[src/rtl/data_mem_access_controller_if.sv]
// Bundles the pipeline request, debug read and RAM signals of the data memory controller.
// The controller takes the slave view; the pipeline, debug port and RAM take the master view.
interface data_mem_access_controller_if #(
   parameter int Width_B   = 32,
   parameter int Addr_B    = 32,
   parameter int MemAddr_B = 10
);
   logic                 req_valid;
   logic                 req_write;
   logic [Addr_B-1:0]    req_addr;
   logic [Width_B-1:0]   req_wdata;
   logic [1:0]           req_mode;
   logic                 stall;
   logic                 rd_valid;
   logic [Width_B-1:0]   rd_data;
   logic                 mem_we;
   logic [MemAddr_B-1:0] mem_addr;
   logic [Width_B-1:0]   mem_din;
   logic [Width_B-1:0]   mem_dout;
   logic                 dbg_req;
   logic [MemAddr_B-1:0] dbg_addr;
   logic                 dbg_ack;
   logic [Width_B-1:0]   dbg_rdata;

   modport master (
      output req_valid, req_write, req_addr, req_wdata, req_mode, mem_dout, dbg_req, dbg_addr,
      input  stall, rd_valid, rd_data, mem_we, mem_addr, mem_din, dbg_ack, dbg_rdata
   );

   modport slave (
      input  req_valid, req_write, req_addr, req_wdata, req_mode, mem_dout, dbg_req, dbg_addr,
      output stall, rd_valid, rd_data, mem_we, mem_addr, mem_din, dbg_ack, dbg_rdata
   );
endinterface

[src/rtl/data_mem_access_controller.sv]
// Arbitrates one sync-read RAM between MEM-stage loads/stores (sub-word stores as read-modify-write) and a debug reader.
// Word store 1 cycle, load 2, sub-word store 3; stall holds the pipeline; debug is served only when the pipeline is idle.
module data_mem_access_controller #(
   parameter int Width_B   = 32,
   parameter int Addr_B    = 32,
   parameter int MemAddr_B = 10
) (
   input  logic clk,
   input  logic reset,
   data_mem_access_controller_if.slave bus
);
   typedef enum logic [2:0] {IDLE, LD_WAIT, RMW_RD, RMW_WR, DBG_WAIT} state_t;

   state_t               state_q, state_d;
   logic [Width_B-1:0]   merged_q, merged_d;
   logic [MemAddr_B-1:0] word_addr;
   logic [1:0]           lane;
   logic                 sub_word;
   logic [Width_B-1:0]   load_data, merge_data;
   logic                 stall_c, we_c, rd_valid_c, ack_c;
   logic [Width_B-1:0]   din_c, rd_data_c, dbg_data_c;
   logic [MemAddr_B-1:0] addr_c;
   logic                 unused_addr_bits;

   assign word_addr        = bus.req_addr[MemAddr_B+1:2];
   assign lane             = bus.req_addr[1:0];
   assign sub_word         = (bus.req_mode == 2'b01) || (bus.req_mode == 2'b10);
   assign unused_addr_bits = ^{bus.req_addr[Addr_B-1:MemAddr_B+2]};

   // Half-word accesses select the lane pair with addr[1] only.
   always_comb begin
      load_data  = '0;
      merge_data = bus.mem_dout;
      case (bus.req_mode)
         2'b01: begin
            load_data[15:0] = bus.mem_dout[{lane[1], 4'b0000} +: 16];
            merge_data[{lane[1], 4'b0000} +: 16] = bus.req_wdata[15:0];
         end
         2'b10: begin
            load_data[7:0] = bus.mem_dout[{lane, 3'b000} +: 8];
            merge_data[{lane, 3'b000} +: 8] = bus.req_wdata[7:0];
         end
         default: load_data = bus.mem_dout;
      endcase
   end

   always_comb begin
      state_d    = state_q;
      merged_d   = merged_q;
      stall_c    = 1'b0;
      we_c       = 1'b0;
      din_c      = '0;
      addr_c     = word_addr;
      rd_valid_c = 1'b0;
      rd_data_c  = '0;
      ack_c      = 1'b0;
      dbg_data_c = '0;
      case (state_q)
         IDLE: begin
            if (bus.req_valid) begin
               if (bus.req_write && !sub_word) begin
                  we_c  = 1'b1;
                  din_c = bus.req_wdata;
               end else begin
                  stall_c = 1'b1;
                  state_d = bus.req_write ? RMW_RD : LD_WAIT;
               end
            end else if (bus.dbg_req) begin
               addr_c  = bus.dbg_addr;
               state_d = DBG_WAIT;
            end
         end
         LD_WAIT: begin
            rd_valid_c = 1'b1;
            rd_data_c  = load_data;
            state_d    = IDLE;
         end
         RMW_RD: begin
            stall_c  = 1'b1;
            merged_d = merge_data;
            state_d  = RMW_WR;
         end
         RMW_WR: begin
            we_c    = 1'b1;
            din_c   = merged_q;
            state_d = IDLE;
         end
         DBG_WAIT: begin
            ack_c      = 1'b1;
            dbg_data_c = bus.mem_dout;
            stall_c    = bus.req_valid;
            state_d    = IDLE;
         end
         default: state_d = IDLE;
      endcase
   end

   always_ff @(posedge clk) begin
      if (!reset) begin
         state_q  <= IDLE;
         merged_q <= '0;
      end else begin
         state_q  <= state_d;
         merged_q <= merged_d;
      end
   end

   // Gating with reset keeps an aborted read-modify-write from reaching the RAM.
   assign bus.stall     = stall_c & reset;
   assign bus.mem_we    = we_c & reset;
   assign bus.mem_din   = reset ? din_c : '0;
   assign bus.mem_addr  = addr_c;
   assign bus.rd_valid  = rd_valid_c & reset;
   assign bus.rd_data   = reset ? rd_data_c : '0;
   assign bus.dbg_ack   = ack_c & reset;
   assign bus.dbg_rdata = reset ? dbg_data_c : '0;
endmodule

[src/flat_wrapper.sv]
// flat-port wrapper written by rule: the top's interface ports become plain ports
module data_mem_access_controller_flat 
#(
   parameter int Width_B   = 32,
   parameter int Addr_B    = 32,
   parameter int MemAddr_B = 10
)
  (clk, reset, bus_req_valid, bus_req_write, bus_req_addr, bus_req_wdata, bus_req_mode, bus_mem_dout, bus_dbg_req, bus_dbg_addr, bus_stall, bus_rd_valid, bus_rd_data, bus_mem_we, bus_mem_addr, bus_mem_din, bus_dbg_ack, bus_dbg_rdata);
  data_mem_access_controller_if #(.Width_B(Width_B), .Addr_B(Addr_B), .MemAddr_B(MemAddr_B)) bus_i ();
  input  logic clk;
  input  logic reset;
  input wire logic [$bits(bus_i.req_valid)-1:0] bus_req_valid;
  input wire logic [$bits(bus_i.req_write)-1:0] bus_req_write;
  input wire logic [$bits(bus_i.req_addr)-1:0] bus_req_addr;
  input wire logic [$bits(bus_i.req_wdata)-1:0] bus_req_wdata;
  input wire logic [$bits(bus_i.req_mode)-1:0] bus_req_mode;
  input wire logic [$bits(bus_i.mem_dout)-1:0] bus_mem_dout;
  input wire logic [$bits(bus_i.dbg_req)-1:0] bus_dbg_req;
  input wire logic [$bits(bus_i.dbg_addr)-1:0] bus_dbg_addr;
  output wire logic [$bits(bus_i.stall)-1:0] bus_stall;
  output wire logic [$bits(bus_i.rd_valid)-1:0] bus_rd_valid;
  output wire logic [$bits(bus_i.rd_data)-1:0] bus_rd_data;
  output wire logic [$bits(bus_i.mem_we)-1:0] bus_mem_we;
  output wire logic [$bits(bus_i.mem_addr)-1:0] bus_mem_addr;
  output wire logic [$bits(bus_i.mem_din)-1:0] bus_mem_din;
  output wire logic [$bits(bus_i.dbg_ack)-1:0] bus_dbg_ack;
  output wire logic [$bits(bus_i.dbg_rdata)-1:0] bus_dbg_rdata;
  assign bus_i.req_valid = bus_req_valid;
  assign bus_i.req_write = bus_req_write;
  assign bus_i.req_addr = bus_req_addr;
  assign bus_i.req_wdata = bus_req_wdata;
  assign bus_i.req_mode = bus_req_mode;
  assign bus_i.mem_dout = bus_mem_dout;
  assign bus_i.dbg_req = bus_dbg_req;
  assign bus_i.dbg_addr = bus_dbg_addr;
  assign bus_stall = bus_i.stall;
  assign bus_rd_valid = bus_i.rd_valid;
  assign bus_rd_data = bus_i.rd_data;
  assign bus_mem_we = bus_i.mem_we;
  assign bus_mem_addr = bus_i.mem_addr;
  assign bus_mem_din = bus_i.mem_din;
  assign bus_dbg_ack = bus_i.dbg_ack;
  assign bus_dbg_rdata = bus_i.dbg_rdata;
  data_mem_access_controller #(.Width_B(Width_B), .Addr_B(Addr_B), .MemAddr_B(MemAddr_B)) u_core (.clk(clk), .reset(reset), .bus(bus_i));
endmodule
[config.mk]
export PLATFORM = asap7
export DESIGN_NAME = data_mem_access_controller_flat
export DESIGN_NICKNAME = d
export VERILOG_FILES = /design/src/rtl/data_mem_access_controller_if.sv /design/src/rtl/data_mem_access_controller.sv /design/src/flat_wrapper.sv
export SDC_FILE = /design/constraint.sdc
export NUM_CORES = 1
export LEC_CHECK = 0
export BUFFER_PORTS_ARGS = -buffer_cell BUFx2_ASAP7_75t_R
export CORE_ASPECT_RATIO = 0.8
export CORE_MARGIN = 2
export CORE_UTILIZATION = 40
export CORNER = WC
export CTS_BUF_LIST = BUFx16f_ASAP7_75t_R
export CTS_CLUSTER_DIAMETER = 30
export CTS_CLUSTER_SIZE = 20
export DETAILED_ROUTE_END_ITERATION = 8
export PLACE_DENSITY_LB_ADDON = 0.1
export SLEW_MARGIN = 20
export SYNTH_ARGS = -nofsm -noshare
export SYNTH_HDL_FRONTEND = slang
export SYNTH_SLANG_ARGS = --single-unit
[constraint.sdc]
# times in ps, capacitances in fF
create_clock -name clk -period 460 [get_ports clk]
set_clock_uncertainty 5 [all_clocks]
set_input_delay 23 -clock clk [delete_from_list [all_inputs] [get_ports clk]]
set_output_delay 23 -clock clk [all_outputs]
set_load 0.5 [all_outputs]
# Yosys cells after proc, flatten, opt, wreduce, memory -nomap -nowiden
# Cells that the tools add are included.
# Widths: inputs -> output; s select.
[word_totals] register_bits=35 latch_bits=0 ramBits=0 mem_bits_ro=0 in_bits=113 output_inout_bits=110 wordCells=58 mem_count=0
[op_classes] addsub=2 multipliers=0 n_div=0 magnitude_cmp=0 n_eq_ne=8 n_shift=6 mux=30 bitwise_logic=4 n_reduce_logical=6
[op_table] cell="$mux 32" n=7
[op_table] cell="$pmux 32 s2" n=2
[op_table] cell="$bwmux 32" n=2
[op_table] cell="$pmux 8 s2" n=2
[op_table] cell="$shift 16x7->32 const A" n=1
[op_table] cell="$shift 8x7->32 const A" n=1
[op_table] cell="$shiftx 16x7->32" n=1
[op_table] cell="$shiftx 32x6->16" n=1
[op_table] cell="$shiftx 32x6->8" n=1
[op_table] cell="$shiftx 8x7->32" n=1
[op_table] cell="$mux 10" n=3
[op_table] cell="$mux 16" n=1
[op_table] cell="$neg 5->7" n=2
[op_table] cell="$mux 3" n=3
[op_table] cell="$eq 3x2->1 const B" n=2
[op_table] cell="$mux 1" n=6
[op_table] cell="$ne 3x3->1 const B" n=2
[op_table] cell="$pmux 3 s2" n=1
[op_table] cell="$and 1x1->1" n=4
[op_table] cell="$eq 3x1->1 const B" n=1
[op_table] cell="$eq 3x3->1 const B" n=1
[op_table] cell="$logic_not 3->1" n=1
[op_table] cell="$pmux 1 s3" n=1
[op_table] cell="$eq 2x1->1 const B" n=1
[op_table] cell="8 further kinds" n=8

# Logic depth before layout (Yosys ltp)
# Gate-level depths: netlist of the first run.
[depth] ltp_word=8 depth_mapped=6 ltp_nobuf=4

# Worst setup path after synthesis of the first run
# Ideal clock, no wire load.
[synth_timing] path_type="reg2out" start="register u_core.state_q[0]" end="output port bus_rd_data[30]" arrival_ps=315.8 setup_slack_ps=116.2 stages_incl_launch_ff=6 path_cell_list="DFFHQNx1 -> INVx1 -> AND4x1 -> BUFx3 -> BUFx6f -> AND3x1"
[synth_via] elab_chain_len=3
[synth_lines] element="start, declared" line="data_mem_access_controller.sv:14" text="state_t state_q, state_d;"
[synth_lines] element="start signal, assigned" line="data_mem_access_controller.sv:103" text="state_q <= state_d;"
[synth_lines] element="$eq 3x1->1" line="data_mem_access_controller.sv:58" text="case (state_q)"
[synth_lines] element="$mux 32" line="data_mem_access_controller.sv:58"
[synth_lines] element="$mux 32" line="data_mem_access_controller.sv:114" text="assign bus.rd_data = reset ? rd_data_c : '0;"
[synth_lines] element="end, declared" line="flat_wrapper.sv:22" text="output wire logic [$bits(bus_i.rd_data)-1:0] bus_rd_data;"
# No other way between the ends.

# Final worst setup path of the first run
[layout_timing] start="register u_core.state_q[2]" end="output port bus_mem_din[9]"
[layout_via] elab_chain_len=3
[layout_lines] element="$eq 3x2->1 / $logic_not 3->1 (equally long branches)" line="data_mem_access_controller.sv:58"
[layout_lines] element="$pmux 32 s2 (*)" line="data_mem_access_controller.sv:58"
[layout_lines] element="$mux 32 (*)" line="data_mem_access_controller.sv:111" text="assign bus.mem_din = reset ? din_c : '0;"
[layout_lines] element="end, declared" line="flat_wrapper.sv:25" text="output wire logic [$bits(bus_i.mem_din)-1:0] bus_mem_din;"
# Every way passes the cells marked *; elsewhere a longest branch is shown, timed or not.

==> results of run 1 <==
-- through the flow --
stage	hold slack [ps]	setup slack [ps]	std cells	area, um2	total power, W
final	8.44	9.13	915	85.9	0.000294
after global routing	9.59	1.16	915	85.9	0.000302
after CTS	6.46	12.3	915	85.8	0.000294
after detailed placement	68.4	36.6	907	83.5	0.000181
after global placement	67.2	40.6	907	83.5	0.000179
after floorplan	35.5	116	686	71.9	0.000153
-- worst paths after layout --
check                                          end  slack, ps  cells past startpoint
hold / removal      u_core.state_q[0]$_SDFFE_PN0P_          8                      3
hold reg to reg     u_core.state_q[0]$_SDFFE_PN0P_        122                      1
setup / recovery                    bus_mem_din[9]          9                      5
setup reg to reg  u_core.merged_q[16]$_SDFFE_PN0P_         68                      4
-- layout make-up --
| cell class | instances | area (um2) | share of cell area |
|---|---|---|---|
| multi-input cells | 524 | 52.4 | 0.610 |
| repair buffers | 220 | 16.6 | 0.193 |
| flip-flops and latches | 35 | 10.2 | 0.119 |
| well taps | 86 | 2.51 | 0.0292 |
| clock buffers | 7 | 2.25 | 0.0261 |
| inverters | 42 | 1.90 | 0.0221 |
| clock inverters | 1 | 0.0583 | 0.000679 |
-- sequential cells by signal, summed over array words and instances, names as in the netlist --
register and flops:
u_core.state_q 3, u_core.merged_q 32
-- layer usage --
| metal | up-vias | GRT usage | routed length, um |
|---|---|---|---|
| M1 | 2777 | - | - |
| M2 | 3886 | 0.198 | 879 |
| M3 | 637 | 0.184 | 1140 |
| M4 | 116 | 0.0603 | 436 |
| M5 | 0 | 0.0326 | 133 |
| M6 | 0 | 0 | 0 |
| M7 | - | 0 | 0 |
-- power groups by stage --
stage | Combinational [W] | Clock [W] | Sequential, W
final | 0.000103 | 0.000115 | 0.0000770
after global routing | 0.000107 | 0.000118 | 0.0000770
after CTS | 0.000102 | 0.000115 | 0.0000770
after detailed placement | 0.000102 | 0 | 0.0000787
after global placement | 0.000101 | 0 | 0.0000786
after floorplan | 0.0000752 | 0 | 0.0000780
-- synthesized netlist by cell type --
library cell / instances
AND2x2: 127
AO21x1: 96
AND3x1: 83
BUFx2: 47
OA21x2: 41
AO221x1: 40
INVx1: 38
AND4x1: 36
DFFHQNx1: 35
AO22x1: 32
AO21x2: 28
BUFx3: 27
OA211x2: 27
BUFx6f: 6
BUFx4f: 4
INVx2: 4
NAND2x1: 4
NOR2x1: 3
AND5x1: 1
AND5x2: 1
BUFx12f: 1
NAND2x2: 1
NOR2x2: 1
OAI21x1: 1
OR2x2: 1
XNOR2x1: 1
-- worst max-delay path, stage by stage (launching register included) --
cell	delay (ps)
DFFHQNx2	115
AND5x2	71
BUFx6f	45
AND4x1	56
AO21x1	32
BUFx2	31
-- logic make-up after synthesis --
family / Yosys count / share of synthesized area
AO/OA/AOI/OAI: 265 / 0.400
AND/OR/NAND/NOR: 258 / 0.326
buffers and inverters: 127 / 0.129
flip-flops: 35 / 0.142
XOR/XNOR: 1 / 0.00244
-- what timing repair did --
item	in CTS	in global routing
endpoints found under the setup margin	1	4
endpoints found under the hold margin	0	0
gates resized for setup	2	2
==> impl_metrics.py, run 1 <==
metrics = {
    "outcome": {
        "status": "complete, no violations",
    },
    "cts": {
        "clk_pin_slew_ps": 15,
        "cts_root_buf": "BUFx16f",
        "cts_buffers": 5,
        "cts_sinks": 35,
        "postCtsHoldBufs": 0,
        "clock_path_buffers": 2,
        "htree_levels": 2,
        "post_cts.repair.setup_buffers": 0,
        "cts_tree": "built",
        "insertion_delay_ps": 56,
    },
    "placement": {
        "place_hpwl_mm": 1.98,
        "place.gp.congestion": 0.605,
        "io_buffers": 202,
    },
    "cells_and_area": {
        "finalNetCount": 941,
        "syn_to_final_growth_pct": 19.5,
        "final_layout_size_suffix_gt1_frac": 0.557,
        "fin_util": 0.496,
        "n_fill_cell": 1000,
        "final_common_cell": "BUFx2",
        "final_cell_mix": "BUFx2 (207), AND2x2 (127), AO21x1 (96)",
        "diodes": 0,
    },
    "sta": {
        "slew_headroom": 0.348,
        "setup_tns_ps": 0,
        "setup_violations": 0,
        "fmax_ghz": 2.22,
        "period_needed_ps": 451,
        "hold_viol_final": 0,
        "rsz0062_at_grt": "no",
        "drv_slew": 0,
        "tightestPinTransition_ps": 209,
        "fin_crit_sh": 0.980,
    },
    "floorplan": {
        "die_w_um": 19.0,
        "die_y_um": 16.0,
        "coreArea_um2": 173,
        "io_pins": 223,
        "num_rows": 43,
        "fp.dieArea_um2": 303,
        "initial_core_util": 0.415,
    },
    "grt": {
        "grt_pass1_wl_mm": 3.82,
        "grt_pass1_vias": 6770,
        "overflow": 0,
        "grt_max_degree": 36,
        "track_usage": 0.0969,
    },
    "route": {
        "wl_per_cell_um": 2.83,
        "remaining_drc_errors": 0,
        "final_antenna_net_count": 0,
        "via_count": 7416,
        "viasPerCell": 8.10,
        "drtIter0Drc": 250,
        "wirelength_mm": 2.59,
        "dr.pass1.iters": 4,
    },
    "critical_path": {
        "r2r_start": "u_core.state_q[2]$_SDFFE_PN0P_",
        "worstSetupEndpointType": "output port",
        "cp_max_fo": 34,
        "cp-startpoint": "u_core.state_q[2]$_SDFFE_PN0P_",
        "arrival_ps": 423,
        "worstSetupStartpointType": "flop",
        "required_ps": 432,
        "crit_type": "reg2out",
    },
    "synth": {
        "netlist-cell-type-count": 26,
        "postSynthNetCount": 799,
        "yosysSeqAreaShare": 0.142,
        "avgSynthCellArea_um2": 0.105,
        "synth_top_area_cell": "AND2x2",
        "synth_top_cell_area_share": 0.155,
        "syn_inst": 686,
        "netlist_area_um2": 71.9,
        "synth-seq-cells": 35,
        "synth.area.top_cells": "AND2x2 (15%), DFFHQNx1 (14%), AO21x1 (12%), AND3x1 (10%), AO221x1 (8.1%)",
        "ys.warnings.count": 1,
    },
    "pwr": {
        "pwr-share-clk": 0.389,
        "intPower_w": 0.000207,
        "swShare": 0.290,
        "power_frac_comb": 0.349,
        "peakVddDrop_uv": 2280,
        "p_per_area_nw_per_um2": 3430,
        "p_switching_w": 0.0000854,
        "seq_power_share": 0.262,
        "p_leak_nw": 1280,
    },
    "flow_run": {
        "maxCapViolCount": 0,
    },
    "min_path": {
        "hp-class": "in2reg",
        "worstHoldStart": "bus_req_write",
    },
}
Note: power is estimated with default switching activity, not from simulation.
==> run 2, diff against run 1 <==
- CORE_MARGIN: 2 -> unset
- CORE_UTILIZATION: 40 -> 45
==> run 2 against run 1 <==
- core utilization is 5.7 points higher
- sequential power is 0.5% lower
- worst setup slack improved by 2.7 ps
- highest routed layer unchanged
==> impl_metrics.py, run 2 (synthesized netlist as in run 1, its figures left out) <==
metrics = {
    "cells_and_area": {
        "n_fill_cell": 888,
        "largestRegisters": "u_core.merged_q x32, u_core.state_q x3",
        "finalNetCount": 947,
        "final_area_um2": 86.4,
        "regArea_um2": 10.2,
        "final_common_cell": "BUFx2",
        "syn_to_final_growth_pct": 20.2,
        "fin_util": 0.554,
        "diodes": 0,
        "largest_reg_flops": 32,
        "final_layout_size_suffix_gt1_frac": 0.559,
        "multi_input_area_um2": 52.5,
        "final_cell_mix": "BUFx2 (210), AND2x2 (127), AO21x1 (96)",
        "regMostFlops": "u_core.merged_q",
    },
    "sta": {
        "slew_headroom": 0.402,
        "drv_slew": 0,
        "setup_tns_ps": 0,
        "fmax_ghz": 2.23,
        "fin_crit_sh": 0.974,
        "hold_viol_final": 0,
        "setup_violations": 0,
        "rsz0062_at_grt": "no",
        "period_needed_ps": 448,
        "tightestPinTransition_ps": 191,
    },
    "critical_path": {
        "path_buf_inv": 4,
        "worstSetupEndpointType": "output port",
        "path_cells": "BUFx2 -> INVx1 -> AND4x1 -> BUFx5 -> AND2x2 -> BUFx2",
        "slowest_delay_ps": 106,
        "crit_type": "reg2out",
        "required_ps": 432,
        "crit_top_cell": "BUFx2",
        "critPathSlowestCell": "DFFHQNx1",
        "cp_top_family": "buffers and inverters",
        "cp_max_fo": 33,
        "worstSetupStartpointType": "flop",
        "arrival_ps": 420,
    },
    "grt": {
        "grt_pass1_vias": 6827,
        "track_usage": 0.126,
        "overflow": 0,
        "grt_pass1_wl_mm": 3.51,
        "grt_max_degree": 40,
    },
    "floorplan": {
        "num_rows": 41,
        "fp.dieArea_um2": 215,
        "initial_core_util": 0.461,
        "die_w_um": 16.1,
        "io_pins": 223,
        "die_y_um": 13.3,
        "coreArea_um2": 156,
    },
    "placement": {
        "place.gp.congestion": 0.608,
        "io_buffers": 202,
        "place_hpwl_mm": 1.71,
        "placed_area_um2": 83.6,
    },
    "cts": {
        "cts_tree": "built",
        "clk_pin_slew_ps": 16,
        "cts_root_buf": "BUFx16f",
        "insertion_delay_ps": 56,
        "htree_levels": 2,
        "cts_buffers": 5,
        "cts_sinks": 35,
        "clock_path_buffers": 2,
        "postCtsHoldBufs": 0,
    },
    "route": {
        "wirelength_mm": 2.33,
        "via_count": 7456,
        "dr.pass1.iters": 4,
        "final_antenna_net_count": 0,
        "viasPerCell": 8.13,
        "remaining_drc_errors": 0,
        "wl_per_cell_um": 2.54,
        "drtIter0Drc": 192,
    },
    "flow_run": {
        "maxCapViolCount": 0,
    },
    "pwr": {
        "p_per_area_nw_per_um2": 3450,
        "peakVddDrop_uv": 2230,
        "p_leak_nw": 1290,
        "power_w": 0.000298,
    },
    "min_path": {
        "hp-class": "in2reg",
    },
    "outcome": {
        "status": "complete, no violations",
    },
}
==> run 2: changes by cell type in the layout (fill, tap and decap cells not counted), sizes merged <==
cell	before	now
BUF	227	233
==> run 2: final cells by class <==
cell class                      count  share of cell area
Clock inverter                      1             0.00135
Clock buffer                        7              0.0260
Tap cell                           82              0.0277
Multi-Input combinational cell    524               0.608
Sequential cell                    35               0.118
Timing Repair Buffer              226               0.196
Inverter                           42              0.0219
==> run 2: repair_timing <==
item / 4_1_cts / 5_1_grt
endpoints found under the setup margin: 22 / 75
gates cloned: 0 / 0
pin swaps: 1 / 1
setup buffers: 0 / 1
resized for setup: 1 / 7
==> run 2: worst paths after layout <==
check | from | to | slack (ps) | depth (start not counted)
max reg2reg | u_core.state_q[0]$_SDFFE_PN0P_ | u_core.merged_q[19]$_SDFFE_PN0P_ | 64 | 5
min reg2reg | u_core.state_q[0]$_SDFFE_PN0P_ | u_core.state_q[0]$_SDFFE_PN0P_ | 123 | 1
max | u_core.state_q[2]$_SDFFE_PN0P_ | bus_dbg_rdata[9] | 12 | 6
min | bus_req_write | u_core.state_q[0]$_SDFFE_PN0P_ | 9 | 3
==> run 2: worst reg2reg max path: cells and delay by family (launching register included) <==
kind                   cells  stage delay [ps]
AND/OR/NAND/NOR            2               63
buffers and inverters      1               64
AO/OA/AOI/OAI              2              135
flip-flops                 1              120
==> run 2: power breakdown <==
part	internal [W]	leakage (nW)	switching (W)
combinational	0.0000507	1140	0.0000518
clock	0.0000830	51.6	0.0000348
sequential	0.0000753	89.4	0.00000115
total	0.000209	1290	0.0000877
==> run 2: routing by layer <==
metal  wire length [um]  track usage  part of all wire  vias to the layer above
M1                    -            -                 -                     2790
M2                  831        0.288              0.36                     3890
M3                 1040        0.237              0.45                      670
M4                  359       0.0547              0.15                      106
M5                   97       0.0368             0.042                        0
M6                    0            0                 0                        0
M7                    0            0                 0                        -
==> run 2: metrics by stage <==
step	std cells	setup slack, ps	hold WS [ps]
floorplan	686	116	35.5
global placement	908	34.8	67.5
detailed placement	908	27.9	68.5
CTS	916	0.893	7.51
global route	917	1.19	10.5
finish	917	11.9	8.90
==> run 3, diff against run 2 <==
- CORE_MARGIN: unset -> 1.5
- CORE_UTILIZATION: 45 -> 35
==> run 3 against run 2 <==
- clock-buffer cell count fell by 2
- register-to-register slack got worse by 24 ps
- core utilization fell by 13 points
- global-route usage fell by 2.5 points
- critical endpoint is now bus_rd_data[5]
- highest routed layer unchanged
==> impl_metrics.py, run 3 (synthesized netlist as in run 1, its figures left out) <==
metrics = {
    "outcome": {
        "status": "complete, no violations",
    },
    "floorplan": {
        "initial_core_util": 0.354,
        "die_y_um": 15.8,
        "coreArea_um2": 203,
        "fp.dieArea_um2": 301,
        "num_rows": 47,
        "io_pins": 223,
        "die_w_um": 19.0,
    },
    "sta": {
        "rsz0062_at_grt": "no",
        "tightestPinTransition_ps": 196,
        "hold_viol_final": 0,
        "period_needed_ps": 444,
        "setup_violations": 0,
        "slew_headroom": 0.386,
        "fin_crit_sh": 0.966,
        "drv_slew": 0,
        "fmax_ghz": 2.25,
        "setup_tns_ps": 0,
    },
    "route": {
        "via_count": 7409,
        "dr.pass1.iters": 4,
        "final_antenna_net_count": 0,
        "viasPerCell": 7.96,
        "remaining_drc_errors": 0,
        "wirelength_mm": 2.59,
        "dr_wl_m4_um": 349,
        "wl_per_cell_um": 2.79,
        "m2_length_um": 964,
        "drtIter0Drc": 267,
        "m3_length_mm": 1.13,
    },
    "cts": {
        "cts_tree": "built",
        "cts_sinks": 35,
        "cts_buffers": 5,
        "insertion_delay_ps": 56,
        "clock_path_buffers": 2,
        "htree_levels": 2,
        "clk_pin_slew_ps": 14,
        "cts_root_buf": "BUFx16f",
    },
    "cells_and_area": {
        "final_common_cell": "BUFx2",
        "syn_to_final_growth_pct": 19.9,
        "final_cell_mix": "BUFx2 (214), AND2x2 (127), AO21x1 (96)",
        "final_area_um2": 86.2,
        "largestRegisters": "u_core.merged_q x32, u_core.state_q x3",
        "final_layout_size_suffix_gt1_frac": 0.558,
        "largest_reg_flops": 32,
        "diodes": 0,
        "n_fill_cell": 1148,
        "finalNetCount": 949,
        "regMostFlops": "u_core.merged_q",
        "fin_util": 0.425,
    },
    "critical_path": {
        "reg2reg_to": "u_core.merged_q[21]$_SDFFE_PN0P_",
        "cp_top_family": "buffers and inverters",
        "path_buf_inv": 3,
        "slowest_delay_ps": 120,
        "worstSetupStartpointType": "flop",
        "critPathSlowestCell": "DFFHQNx2",
        "r2r_start": "u_core.state_q[2]$_SDFFE_PN0P_",
        "crit_type": "reg2out",
        "regToRegSetupSlack_ps": 40,
        "required_ps": 432,
        "cp_max_fo": 33,
        "r2r_cells": 4,
        "arrival_ps": 416,
        "path_cells": "INVx1 -> AND4x1 -> BUFx3 -> OA211x2 -> BUFx2",
        "worstSetupEndpointType": "output port",
    },
    "placement": {
        "io_buffers": 202,
        "place_hpwl_mm": 1.95,
        "placed_area_um2": 83.9,
        "place.gp.congestion": 0.586,
    },
    "grt": {
        "use_m2": 0.216,
        "grt_max_degree": 44,
        "grt_pass1_wl_mm": 3.82,
        "use_m4": 0.0524,
        "overflow": 0,
        "use_m3": 0.190,
        "top_usage_layer": "M2",
        "grt_pass1_vias": 6912,
        "track_usage": 0.100,
    },
    "min_path": {
        "whs_endpoint": "u_core.state_q[0]$_SDFFE_PN0P_",
        "hold_depth": 3,
        "worstHoldStart": "bus_req_write",
        "hp-class": "in2reg",
    },
    "flow_run": {
        "maxCapViolCount": 0,
    },
    "pwr": {
        "peakVddDrop_uv": 1750,
        "p_per_area_nw_per_um2": 3150,
        "p_leak_nw": 1270,
    },
}
## run 3: changes by cell type in the layout (fill, tap and decap cells not counted), sizes merged
cell | before | now
INV | 43 | 45
## run 3: what timing repair did
action | CTS | global route
pin swaps | 1 | 0
hold buffers | 0 | 0
setup buffers | 3 | 0
setup endpoints to repair | 22 | 18
gates cloned | 0 | 0
gates resized for setup | 1 | 2
## run 3: cell type report
class | instances | area [um2] | share of cell area
multi-input cells | 524 | 52.5 | 0.610
repair buffers | 228 | 17.0 | 0.198
flip-flops and latches | 35 | 10.2 | 0.119
well taps | 94 | 2.74 | 0.0318
inverters | 42 | 1.91 | 0.0222
clock buffers | 5 | 1.60 | 0.0186
clock inverters | 3 | 0.146 | 0.00169
## run 3: how the worst max path moves through the flow
stage,depth (start not counted),endpoint,start,slack (ps)
3_3_place_gp,6,bus_rd_data[3],bus_req_addr[0],11
2_1_floorplan,5,bus_rd_data[30],u_core.state_q[0]$_SDFFE_PN0P_,116
4_1_cts,5,bus_mem_addr[2],u_core.state_q[2]$_SDFFE_PN0P_,0.9
5_1_grt,5,bus_rd_data[6],u_core.state_q[0]$_SDFFE_PN0P_,2
6_report,5,bus_rd_data[5],u_core.state_q[0]$_SDFFE_PN0P_,16
3_5_place_dp,6,bus_rd_data[6],bus_req_addr[0],5
## run 3: through the flow
stage / power, W / std cells / hold WS [ps] / setup slack [ps]
6_report: 0.000271 / 931 / 8.82 / 15.8
3_3_place_gp: 0.000180 / 920 / 68.3 / 10.8
4_1_cts: 0.000272 / 931 / 7.31 / 0.933
3_5_place_dp: 0.000181 / 920 / 70.2 / 5.31
2_1_floorplan: 0.000153 / 686 / 35.5 / 116
5_1_grt: 0.000279 / 931 / 11.7 / 1.84
## run 3: where the power goes
| group | internal (W) | total, W | switching (W) |
|---|---|---|---|
| registers | 0.0000755 | 0.0000767 | 0.00000113 |
| clock network | 0.0000595 | 0.0000904 | 0.0000308 |
| logic | 0.0000506 | 0.000104 | 0.0000524 |
| total | 0.000186 | 0.000271 | 0.0000843 |
## run 3: metal layers
layer | part of all wire | vias up
M1 | - | 2794
M2 | 0.37 | 3896
M3 | 0.44 | 587
M4 | 0.13 | 132
M5 | 0.057 | 0
M6 | 0 | 0
M7 | 0 | -
## run 3: worst min-delay path: cells and delay by family
kind / cells / cell delay, ps
buf+inv: 1 / 25
simple gates: 1 / 25
compound gates: 1 / 14
